===== config.mk =====
export PLATFORM = ihp-sg13g2
export DESIGN_NAME = md_host_sequencer
export DESIGN_NICKNAME = d
export VERILOG_FILES = /design/src/rtl/md_host_sequencer.sv
export SDC_FILE = /design/constraint.sdc
export NUM_CORES = 1
export LEC_CHECK = 0
export BUFFER_PORTS_ARGS = -buffer_cell sg13g2_buf_2
export CAP_MARGIN = 20
export CORE_UTILIZATION = 50
export DETAILED_ROUTE_END_ITERATION = 8
export GPL_ROUTABILITY_DRIVEN = 0
export PLACE_DENSITY = 0.79
export SLEW_MARGIN = 20
export SYNTH_ARGS = -nofsm -noshare
export SYNTH_HDL_FRONTEND = slang
export SYNTH_SLANG_ARGS = --single-unit

===== constraint.sdc =====
create_clock -name ap_clk -period 3.6 [get_ports ap_clk]
set_input_delay 0.18 -clock ap_clk [delete_from_list [all_inputs] [get_ports ap_clk]]
set_output_delay 0.18 -clock ap_clk [all_outputs]
set_load 0.01 [all_outputs]

===== src/rtl/md_host_sequencer.sv =====
// -----------------------------------------------------------------------------
// md_host_sequencer
//
// Host-side controller for one MD_Wrapper run. For each timestep it:
//   1. loads N particle records from a 1-cycle-latency source BRAM into the
//      MD core, one md_elem_write strobe per (2 + WR_GAP) cycles,
//   2. waits COMPUTE_CYCLES cycles with every strobe low,
//   3. drains N results through the md_read_ctrl / md_elem_read handshake
//      into a result buffer (res_* appear the cycle after md_elem_read),
//   4. advances md_step.
// The load/compute/drain cycle repeats for num_steps timesteps, then done
// pulses for one cycle. A missing md_elem_read for RD_TIMEOUT cycles sets
// the sticky error flag and aborts the run without done.
//
// Ports
//   ap_clk, ap_rst_n        clock, asynchronous active-low reset
//   start                   one-cycle start pulse, honoured only when idle
//   num_particles           particle count N, sampled on accepted start
//   num_steps               timestep count, sampled on accepted start
//   src_en, src_addr        source BRAM read port
//   src_data                source BRAM data, valid the cycle after src_en
//   md_d_in, md_elem_write  record and write strobe to the MD core
//   md_step                 current timestep index to the MD core
//   md_read_ctrl            one-cycle result request to the MD core
//   md_elem_read, md_d_out  result strobe and data from the MD core
//   res_wr_en, res_addr,
//   res_data                result buffer write port
//   busy                    high whenever the sequencer is not idle
//   done                    one-cycle pulse on normal completion
//   error                   sticky read-timeout flag, cleared by next start
// -----------------------------------------------------------------------------
module md_host_sequencer #(
   parameter int ADDR_W         = 9,
   parameter int DIN_W          = 210,
   parameter int DOUT_W         = 192,
   parameter int WR_GAP         = 2,
   parameter int COMPUTE_CYCLES = 10000,
   parameter int RD_TIMEOUT     = 1023
) (
   input  logic              ap_clk,
   input  logic              ap_rst_n,
   input  logic              start,
   input  logic [ADDR_W-1:0] num_particles,
   input  logic [31:0]       num_steps,
   output logic              src_en,
   output logic [ADDR_W-1:0] src_addr,
   input  logic [DIN_W-1:0]  src_data,
   output logic [DIN_W-1:0]  md_d_in,
   output logic              md_elem_write,
   output logic [31:0]       md_step,
   output logic              md_read_ctrl,
   input  logic              md_elem_read,
   input  logic [DOUT_W-1:0] md_d_out,
   output logic              res_wr_en,
   output logic [ADDR_W-1:0] res_addr,
   output logic [DOUT_W-1:0] res_data,
   output logic              busy,
   output logic              done,
   output logic              error
);

   localparam int GAP_W = (WR_GAP > 1) ? $clog2(WR_GAP) : 1;

   // Terminal counts: each counter starts at 0 on entry to its state, so the
   // state is left on the edge where the counter equals (length - 1).
   localparam logic [GAP_W-1:0]  GAP_LAST  = GAP_W'(WR_GAP - 1);
   localparam logic [31:0]       COMP_LAST = 32'(COMPUTE_CYCLES - 1);
   localparam logic [31:0]       TO_LAST   = 32'(RD_TIMEOUT - 1);
   localparam logic [ADDR_W-1:0] ADDR_ONE  = ADDR_W'(1);
   localparam logic [GAP_W-1:0]  GAP_ONE   = GAP_W'(1);

   typedef enum logic [2:0] {
      IDLE,
      LOAD_RD,
      LOAD_WR,
      LOAD_GAP,
      COMPUTE,
      DRAIN_REQ,
      DRAIN_WAIT,
      STEP_ADV
   } state_t;

   state_t            state;
   logic [ADDR_W-1:0] n_lat;
   logic [31:0]       steps_lat;
   logic [31:0]       step_cnt;
   logic [ADDR_W-1:0] idx;
   logic [GAP_W-1:0]  gap_cnt;
   logic [31:0]       comp_cnt;
   logic [31:0]       to_cnt;

   logic [ADDR_W-1:0] idx_inc;
   logic [31:0]       step_inc;

   // idx never exceeds N-1 before incrementing, and N fits in ADDR_W bits,
   // so idx_inc cannot overflow.
   assign idx_inc  = idx + ADDR_ONE;
   assign step_inc = step_cnt + 32'd1;

   // Every output is a register. Strobes default low each cycle and are
   // raised on the edge that enters the state in which they must be seen,
   // so src_en is high during LOAD_RD, md_read_ctrl during DRAIN_REQ, and
   // md_elem_write during the first LOAD_GAP cycle. md_elem_write and
   // md_read_ctrl therefore can never coincide.
   always_ff @(posedge ap_clk or negedge ap_rst_n) begin
      if (!ap_rst_n) begin
         state         <= IDLE;
         n_lat         <= '0;
         steps_lat     <= '0;
         step_cnt      <= '0;
         idx           <= '0;
         gap_cnt       <= '0;
         comp_cnt      <= '0;
         to_cnt        <= '0;
         src_en        <= 1'b0;
         src_addr      <= '0;
         md_d_in       <= '0;
         md_elem_write <= 1'b0;
         md_step       <= '0;
         md_read_ctrl  <= 1'b0;
         res_wr_en     <= 1'b0;
         res_addr      <= '0;
         res_data      <= '0;
         busy          <= 1'b0;
         done          <= 1'b0;
         error         <= 1'b0;
      end else begin
         src_en        <= 1'b0;
         md_elem_write <= 1'b0;
         md_read_ctrl  <= 1'b0;
         res_wr_en     <= 1'b0;
         done          <= 1'b0;

         case (state)
            IDLE: begin
               if (start) begin
                  n_lat     <= num_particles;
                  steps_lat <= num_steps;
                  error     <= 1'b0;
                  md_step   <= '0;
                  step_cnt  <= '0;
                  idx       <= '0;
                  // An empty run completes immediately without touching
                  // the BRAM or the MD core.
                  if ((num_particles == '0) || (num_steps == '0)) begin
                     done <= 1'b1;
                  end else begin
                     state    <= LOAD_RD;
                     busy     <= 1'b1;
                     src_en   <= 1'b1;
                     src_addr <= '0;
                  end
               end
            end

            LOAD_RD: begin
               state <= LOAD_WR;
            end

            // src_data is valid in this cycle (one cycle after src_en).
            LOAD_WR: begin
               md_d_in       <= src_data;
               md_elem_write <= 1'b1;
               idx           <= idx_inc;
               gap_cnt       <= '0;
               state         <= LOAD_GAP;
            end

            LOAD_GAP: begin
               if (gap_cnt == GAP_LAST) begin
                  if (idx == n_lat) begin
                     comp_cnt <= '0;
                     state    <= COMPUTE;
                  end else begin
                     src_en   <= 1'b1;
                     src_addr <= idx;
                     state    <= LOAD_RD;
                  end
               end else begin
                  gap_cnt <= gap_cnt + GAP_ONE;
               end
            end

            COMPUTE: begin
               if (comp_cnt == COMP_LAST) begin
                  idx          <= '0;
                  md_read_ctrl <= 1'b1;
                  state        <= DRAIN_REQ;
               end else begin
                  comp_cnt <= comp_cnt + 32'd1;
               end
            end

            DRAIN_REQ: begin
               to_cnt <= '0;
               state  <= DRAIN_WAIT;
            end

            // md_elem_read is only looked at here; strobes arriving in any
            // other state are dropped.
            DRAIN_WAIT: begin
               if (md_elem_read) begin
                  res_wr_en <= 1'b1;
                  res_addr  <= idx;
                  res_data  <= md_d_out;
                  idx       <= idx_inc;
                  if (idx_inc == n_lat) begin
                     state <= STEP_ADV;
                  end else begin
                     md_read_ctrl <= 1'b1;
                     state        <= DRAIN_REQ;
                  end
               end else if (to_cnt == TO_LAST) begin
                  error <= 1'b1;
                  busy  <= 1'b0;
                  state <= IDLE;
               end else begin
                  to_cnt <= to_cnt + 32'd1;
               end
            end

            STEP_ADV: begin
               md_step  <= md_step + 32'd1;
               step_cnt <= step_inc;
               if (step_inc == steps_lat) begin
                  done  <= 1'b1;
                  busy  <= 1'b0;
                  state <= IDLE;
               end else begin
                  idx      <= '0;
                  src_en   <= 1'b1;
                  src_addr <= '0;
                  state    <= LOAD_RD;
               end
            end

            default: begin
               busy  <= 1'b0;
               state <= IDLE;
            end
         endcase
      end
   end

endmodule


==> results.py, run 1 <==
metrics = {
    "status": {
        "outcome": "finished, violations left",
        "violations": "fanout limit",
    },
    "setup_path": {
        "crit_arrival_ns": 2.67,
        "critPathKind": "reg2reg",
        "r2r_cells": 10,
        "start_kind": "register",
        "cp_max_fo": 8,
        "endpoint_kind": "register",
        "crit_required_ns": 3.78,
    },
    "clocking": {
        "numClockSinks": 609,
        "postCtsSetupRepairBufs": 0,
        "cts_tree": "built",
        "cts_root_buf": "buf_16",
        "clkTransAtPathRegs_ns": 0.03,
        "htreeDepth": 4,
        "clk_latency_ns": 0.36,
        "cts.path.max_buffers": 3,
        "cts_buffers": 94,
        "cts_resized": 0,
    },
    "placement": {
        "place_area_mm2": 0.0571,
        "io_buffers": 905,
        "dp_hpwl_mm": 116,
    },
    "power_and_ir_drop": {
        "p_per_area_mw_per_mm2": 410,
        "intPower_mw": 20.4,
        "p_leak_nw": 2540,
        "power.switching_mw": 7.81,
        "vdd_drop_max_uv": 9740,
        "combPwrFrac_pct": 27.1,
        "p_seq_share_pct": 50.7,
        "pwr-share-clk_pct": 22.2,
        "swShare_pct": 27.7,
        "finalPower_mw": 28.2,
    },
    "cells_and_area": {
        "drive_gt1_share_pct": 27.9,
        "syn_to_final_growth_pct": 39.1,
        "layout_commonest_cell": "buf_2",
        "nets": 4115,
        "design_area_mm2": 0.0686,
        "multi_input_area_mm2": 0.0171,
        "final_cell_mix": "buf_2 (912), dfrbpq_1 (609), mux2_1 (464), dlygate4sd3_1 (432), buf_1 (227)",
        "seq_area_mm2": 0.0298,
        "n_fill_cell": 3490,
        "final_core_util_pct": 70.7,
    },
    "floorplanning": {
        "rows": 82,
        "die_w_um": 349,
        "tap_cells": 0,
        "dieArea_mm2": 0.122,
        "core_mm2": 0.0972,
        "die_h_um": 349,
        "pin_count": 906,
        "start_util_pct": 50.8,
    },
    "drt": {
        "wl_metal4_mm": 24.4,
        "drc": 0,
        "avgRoutedWirePerCell_um": 50.8,
        "routed_wl_mm": 187,
        "wirelength_metal2_mm": 85.5,
        "first_pass_iters": 7,
        "drtAntennaViolNets": 0,
        "drt-initial-drc-count": 3481,
        "metal3_length_mm": 74.8,
        "post_drt_via_cell_ratio": 7.36,
        "routed-via-count": 27000,
    },
    "timing": {
        "worst_slew_pin_slew_ns": 0.665,
        "slew_viol_final": 0,
        "rsz0062_at_grt": "false",
        "finalClockSkew_ns": 0.0427,
        "tns_ns": 0,
        "fanout_violations": 1,
        "relSlewSlack_pct": 73.5,
        "finalCritPeriodShare_pct": 69.2,
        "hold_viol": 0,
        "hold_ws_ns": 0.0678,
        "period_needed_ns": 2.49,
        "setup_viol": 0,
        "max_freq_mhz": 402,
    },
    "global_route": {
        "grt_max_degree": 17,
        "groute.usage.overall_pct": 17.8,
        "grt_pass1_wl_mm": 238,
        "grt_antenna_before_repair": 2,
        "grt_pass1_vias": 24700,
        "overflow": 0,
    },
    "yosys": {
        "muxShareOfSynthArea_pct": 17.1,
        "syn_area_per_cell_um2": 22.1,
        "synth_xor_area_share_pct": 2.27,
        "synth_fp_nets": 2682,
        "synth_ff_type": "dfrbpq_1",
        "synth-compound-area-share_pct": 4.99,
        "yosys-top-cells-area": "dfrbpq_1 (60%), mux2_1 (17%), o21ai_1 (3.0%)",
        "synth_comb_area_leader": "multiplexers",
        "ys_seq_area_share_pct": 60.5,
        "yosysTopAreaCellShare_pct": 60.5,
        "ys_ff_latch": 609,
        "synth_area_mm2": 0.0493,
        "yosysTopAreaCell": "dfrbpq_1",
        "yosysUniqueCellTypes": 34,
        "synth_simple_gate_area_share_pct": 10.3,
        "yosysWarnings": 1,
        "syn_inst": 2235,
    },
    "flow_run": {
        "cap_violations": 0,
    },
    "min_path": {
        "hold_class": "in2reg",
        "min_delay_path_depth": 2,
    },
}
==> flip-flops by register name, summed over array words and instances, names as in the netlist, 3 cells and up <==
name	cells
comp_cnt	32
idx	9
md_d_in	210
md_step	32
n_lat	9
res_addr	9
res_data	192
src_addr	9
state	3
step_cnt	32
steps_lat	32
to_cnt	32
==> worst max-delay path, cell delays in order, from the launching register on <==
cell and delay [ns]:
dfrbpq_1 0.25, nand4_1 0.26, nor4_2 0.38, buf_1 0.23, and4_1 0.24, xnor2_1 0.12
nand4_1 0.15, nor4_2 0.26, a21oi_2 0.17, buf_1 0.17, o21ai_1 0.13
==> per-stage QoR <==
step,setup WS [ns],cells
after floorplan,1.81,2235
after global routing,0.900,3674
after CTS,1.12,3640
after global placement,1.31,3140
after detailed placement,1.11,3140
final,1.11,3674
==> logic make-up after synthesis <==
logic type                count (synthesis)
DFF                                     609
muxes                                   464
buffers and inverters                   280
and+or+nand+nor                         547
xor gates and xnor gates                 77
AOI/OAI and AO/OA                       258
==> path summary, 6_finish.rpt <==
path,to,slack (ns),start
min in group asynchronous,md_step[26],0.35,ap_rst_n
min,md_d_in[63],0.07,src_data[63]
max,src_addr[3],1.11,step_cnt[9]
max in group asynchronous,res_data[82],1.99,ap_rst_n
max reg2reg,src_addr[3],1.11,step_cnt[9]
min reg2reg,src_addr[2],0.30,src_addr[2]
==> power groups by stage <==
stage	sequential, mW	clock, mW	combinational, mW
6_report	14.3	6.25	7.63
5_1_grt	14.4	6.40	7.85
4_1_cts	13.8	5.97	6.92
3_5_place_dp	13.9	0	6.51
3_3_place_gp	13.8	0	6.45
2_1_floorplan	14.0	0	2.94
==> synth_stat cells, types with 3 or more instances <==
| cell type | instances |
|---|---|
| nand3_1 | 70 |
| nand2b_1 | 17 |
| or2_1 | 12 |
| nor4_2 | 8 |
| nor4_1 | 32 |
| dfrbpq_1 | 609 |
| and3_1 | 18 |
| and4_1 | 20 |
| buf_1 | 167 |
| nand2_1 | 114 |
| buf_4 | 24 |
| a21oi_1 | 62 |
| nor2_1 | 90 |
| mux2_1 | 464 |
| nand3b_1 | 11 |
| xnor2_1 | 38 |
| buf_2 | 31 |
| a21o_1 | 23 |
| a22oi_1 | 6 |
| and2_1 | 37 |
| nor2b_1 | 18 |
| nand4_1 | 43 |
| or4_1 | 3 |
| inv_1 | 44 |
| xor2_1 | 39 |
| nor3_1 | 47 |
| o21ai_1 | 162 |
| a221oi_1 | 4 |
| buf_8 | 14 |
==> timing repair <==
item,CTS,global route
setup endpoints to repair,0,0
hold buffers,401,31
hold endpoints to repair,401,31
==> metal layers <==
metal | vias up | global-route usage [%] | part of all wire, %
Metal5 | - | 0.135 | 1.1
Metal4 | 201 | 3.24 | 13
Metal3 | 2348 | 26.1 | 40
Metal2 | 13300 | 43.7 | 46
Metal1 | 11100 | - | -
==> area by class of cell <==
type	count	share of cell area (%)
multi-input combinational	1346	24.9
timing repair buffer	1573	24.8
clock inverter	1	0.00793
sequential	609	43.5
antenna	3	0.0238
clock buffer	98	6.48
inverter	44	0.349
Power figures use the tool's default switching activity.
==> inputs of run 2 (changes only) <==
clock period = 2.5 ns   (was 3.6 ns; I/O delays follow)
==> run 2 against run 1 <==
Effect of this change: the flow still finishes with violations (fanout limit); first-iteration DRC count down 20%; combinational power up 42%; largest cell class unchanged; sequential cell count is the same; fmax increased by 9.7%; sequential power increased by 43%; hold slack improved by 0.025 ns; register-to-register slack got worse by 0.88 ns; die area is the same; critical endpoint unchanged; highest routed layer unchanged; via count fell by 2.9%; critical path depth rose by 1.
==> results.py, run 2 (synthesized netlist as in run 1, its figures left out) <==
metrics = {
    "clocking": {
        "postCtsSetupRepairBufs": 0,
        "cts_root_buf": "buf_16",
        "cts.path.max_buffers": 3,
        "htreeDepth": 4,
        "cts_tree": "built",
        "clk_latency_ns": 0.35,
        "clkTransAtPathRegs_ns": 0.03,
        "numClockSinks": 609,
        "cts_buffers": 94,
    },
    "min_path": {
        "min_delay_path_depth": 4,
        "min_to": "state[2]",
        "hold_class": "in2reg",
        "hp-start": "md_elem_read",
    },
    "drt": {
        "routed-via-count": 26200,
        "first_pass_iters": 5,
        "drc": 0,
        "post_drt_via_cell_ratio": 7.08,
        "routed_wl_mm": 175,
        "drt-initial-drc-count": 2770,
        "drtAntennaViolNets": 0,
        "avgRoutedWirePerCell_um": 47.3,
    },
    "setup_path": {
        "r2r_end": "src_addr[3]",
        "endpoint_kind": "register",
        "r2r_cells": 11,
        "critPathSlowestCell": "nor4_2",
        "critPathKind": "reg2reg",
        "cp_max_fo": 8,
        "r2r-start": "step_cnt[8]",
        "crit_arrival_ns": 2.45,
        "crit_required_ns": 2.68,
        "start_kind": "register",
        "crit_family": "simple AND/OR/NAND/NOR gates",
        "cpPeakStageDelay_ns": 0.26,
        "crit_chain": "nand4_1, nor4_2, buf_1, buf_1, a21o_1, nand4_1, and2_1, nor4_2, a21oi_2, buf_1, o21ai_1",
        "worst-path-buf-inv": 3,
        "crit_path_frequent_cell": "buf_1",
        "r2r_setup_slack_ns": 0.23,
    },
    "floorplanning": {
        "dieArea_mm2": 0.122,
        "die_h_um": 349,
        "start_util_pct": 50.8,
        "pin_count": 906,
        "rows": 82,
        "tap_cells": 0,
        "core_mm2": 0.0972,
        "die_w_um": 349,
    },
    "power_and_ir_drop": {
        "intPower_mw": 29.3,
        "combPwrFrac_pct": 26.9,
        "p_leak_nw": 2530,
        "pwr-share-clk_pct": 22.1,
        "vdd_drop_max_uv": 14200,
        "p_per_area_mw_per_mm2": 580,
        "power.switching_mw": 10.7,
        "swShare_pct": 26.8,
        "p_seq_share_pct": 51.0,
    },
    "timing": {
        "slew_viol_final": 0,
        "hold_ws_ns": 0.0925,
        "fanout_violations": 1,
        "max_freq_mhz": 441,
        "rsz0062_at_grt": "false",
        "relSlewSlack_pct": 79.5,
        "worst_slew_pin_slew_ns": 0.515,
        "finalClockSkew_ns": 0.0266,
        "setup_viol": 0,
        "tns_ns": 0,
        "period_needed_ns": 2.27,
        "finalCritPeriodShare_pct": 90.7,
        "hold_viol": 0,
    },
    "cells_and_area": {
        "instances_no_fill": 3704,
        "design_area_mm2": 0.0691,
        "n_fill_cell": 3437,
        "reg_top3": "md_d_in (210), res_data (192)",
        "nets": 4147,
        "layout_commonest_cell": "buf_2",
        "syn_to_final_growth_pct": 40.1,
        "final_core_util_pct": 71.1,
        "largest-register": "md_d_in",
        "largest_register_ffs": 210,
        "final_cell_mix": "buf_2 (928), dfrbpq_1 (609), mux2_1 (464), dlygate4sd3_1 (443), buf_1 (226)",
        "drive_gt1_share_pct": 28.3,
    },
    "status": {
        "violations": "fanout limit",
        "outcome": "finished, violations left",
    },
    "global_route": {
        "grt_max_degree": 17,
        "grt_pass1_wl_mm": 240,
        "groute.usage.overall_pct": 18.0,
        "overflow": 0,
        "grt_pass1_vias": 25000,
        "grt_antenna_before_repair": 1,
    },
    "placement": {
        "placed_cells": 3161,
        "dp_hpwl_mm": 117,
        "place_area_mm2": 0.0574,
        "io_buffers": 905,
    },
    "flow_run": {
        "cap_violations": 0,
    },
}
-- run 2: changes by cell type in the layout (fill, tap and decap cells not counted) --
cell	before	now
dlygate4sd3_1	432	443
buf_4	1	0
antennanp	3	1
buf_2	912	928
buf_1	227	226
buf_8	1	8
-- run 2: worst max path at each step --
stage | from | endpoint | slack (ns) | cells past startpoint
6_report | step_cnt[8] | src_addr[3] | 0.23 | 11
3_3_place_gp | step_cnt[10] | src_addr[3] | 0.35 | 10
5_1_grt | step_cnt[1] | src_addr[3] | 0.08 | 10
2_1_floorplan | comp_cnt[1] | comp_cnt[31] | 0.71 | 13
4_1_cts | step_cnt[9] | src_addr[3] | 0.28 | 11
3_5_place_dp | step_cnt[9] | src_addr[3] | 0.29 | 11
-- run 2: final cells by class --
class                           instances  area, um^2  area share [%]
Sequential cell                       609       29800            43.2
Multi-Input combinational cell       1346       17100            24.7
Inverter                               44         240           0.347
Antenna cell                            1        5.44         0.00788
Clock buffer                           98        4450            6.43
Timing Repair Buffer                 1605       17500            25.3
Clock inverter                          1        5.44         0.00788
-- run 2: per-stage QoR --
stage | setup slack (ns) | power, mW
floorplan | 0.705 | 24.4
global placement | 0.348 | 29.1
detailed placement | 0.289 | 29.4
CTS | 0.284 | 38.5
global route | 0.0823 | 40.9
finish | 0.231 | 40.1
-- run 2: worst reg2reg max path: cells and delay by family (launching register included) --
family / cells / stage delay [ns]
flip-flops: 1 / 0.25
AND/OR/NAND/NOR: 5 / 0.91
buffers and inverters: 3 / 0.54
AO/OA/AOI/OAI: 3 / 0.44
-- run 2: routing by layer --
| layer | share of wire, % | wire, um | vias up | global-route usage [%] |
|---|---|---|---|---|
| Metal5 | 0.65 | 1140 | - | 0.177 |
| Metal4 | 11 | 19200 | 104 | 3.52 |
| Metal3 | 42 | 73400 | 1900 | 26.6 |
| Metal2 | 47 | 81500 | 13000 | 43.5 |
| Metal1 | - | - | 11200 | - |
-- run 2: repair_timing --
action,in CTS,in global routing
gates resized for setup,0,0
setup endpoints to repair,0,0
hold buffers,443,0
endpoints found under the hold margin,443,0
-- run 2: power groups by stage --
| stage | sequential [mW] | combinational (mW) | clock [mW] |
|---|---|---|---|
| floorplan | 20.2 | 4.23 | 0 |
| global placement | 19.8 | 9.30 | 0 |
| detailed placement | 20.0 | 9.40 | 0 |
| CTS | 19.9 | 10.0 | 8.60 |
| global route | 20.6 | 11.2 | 9.13 |
| finish | 20.4 | 10.8 | 8.86 |
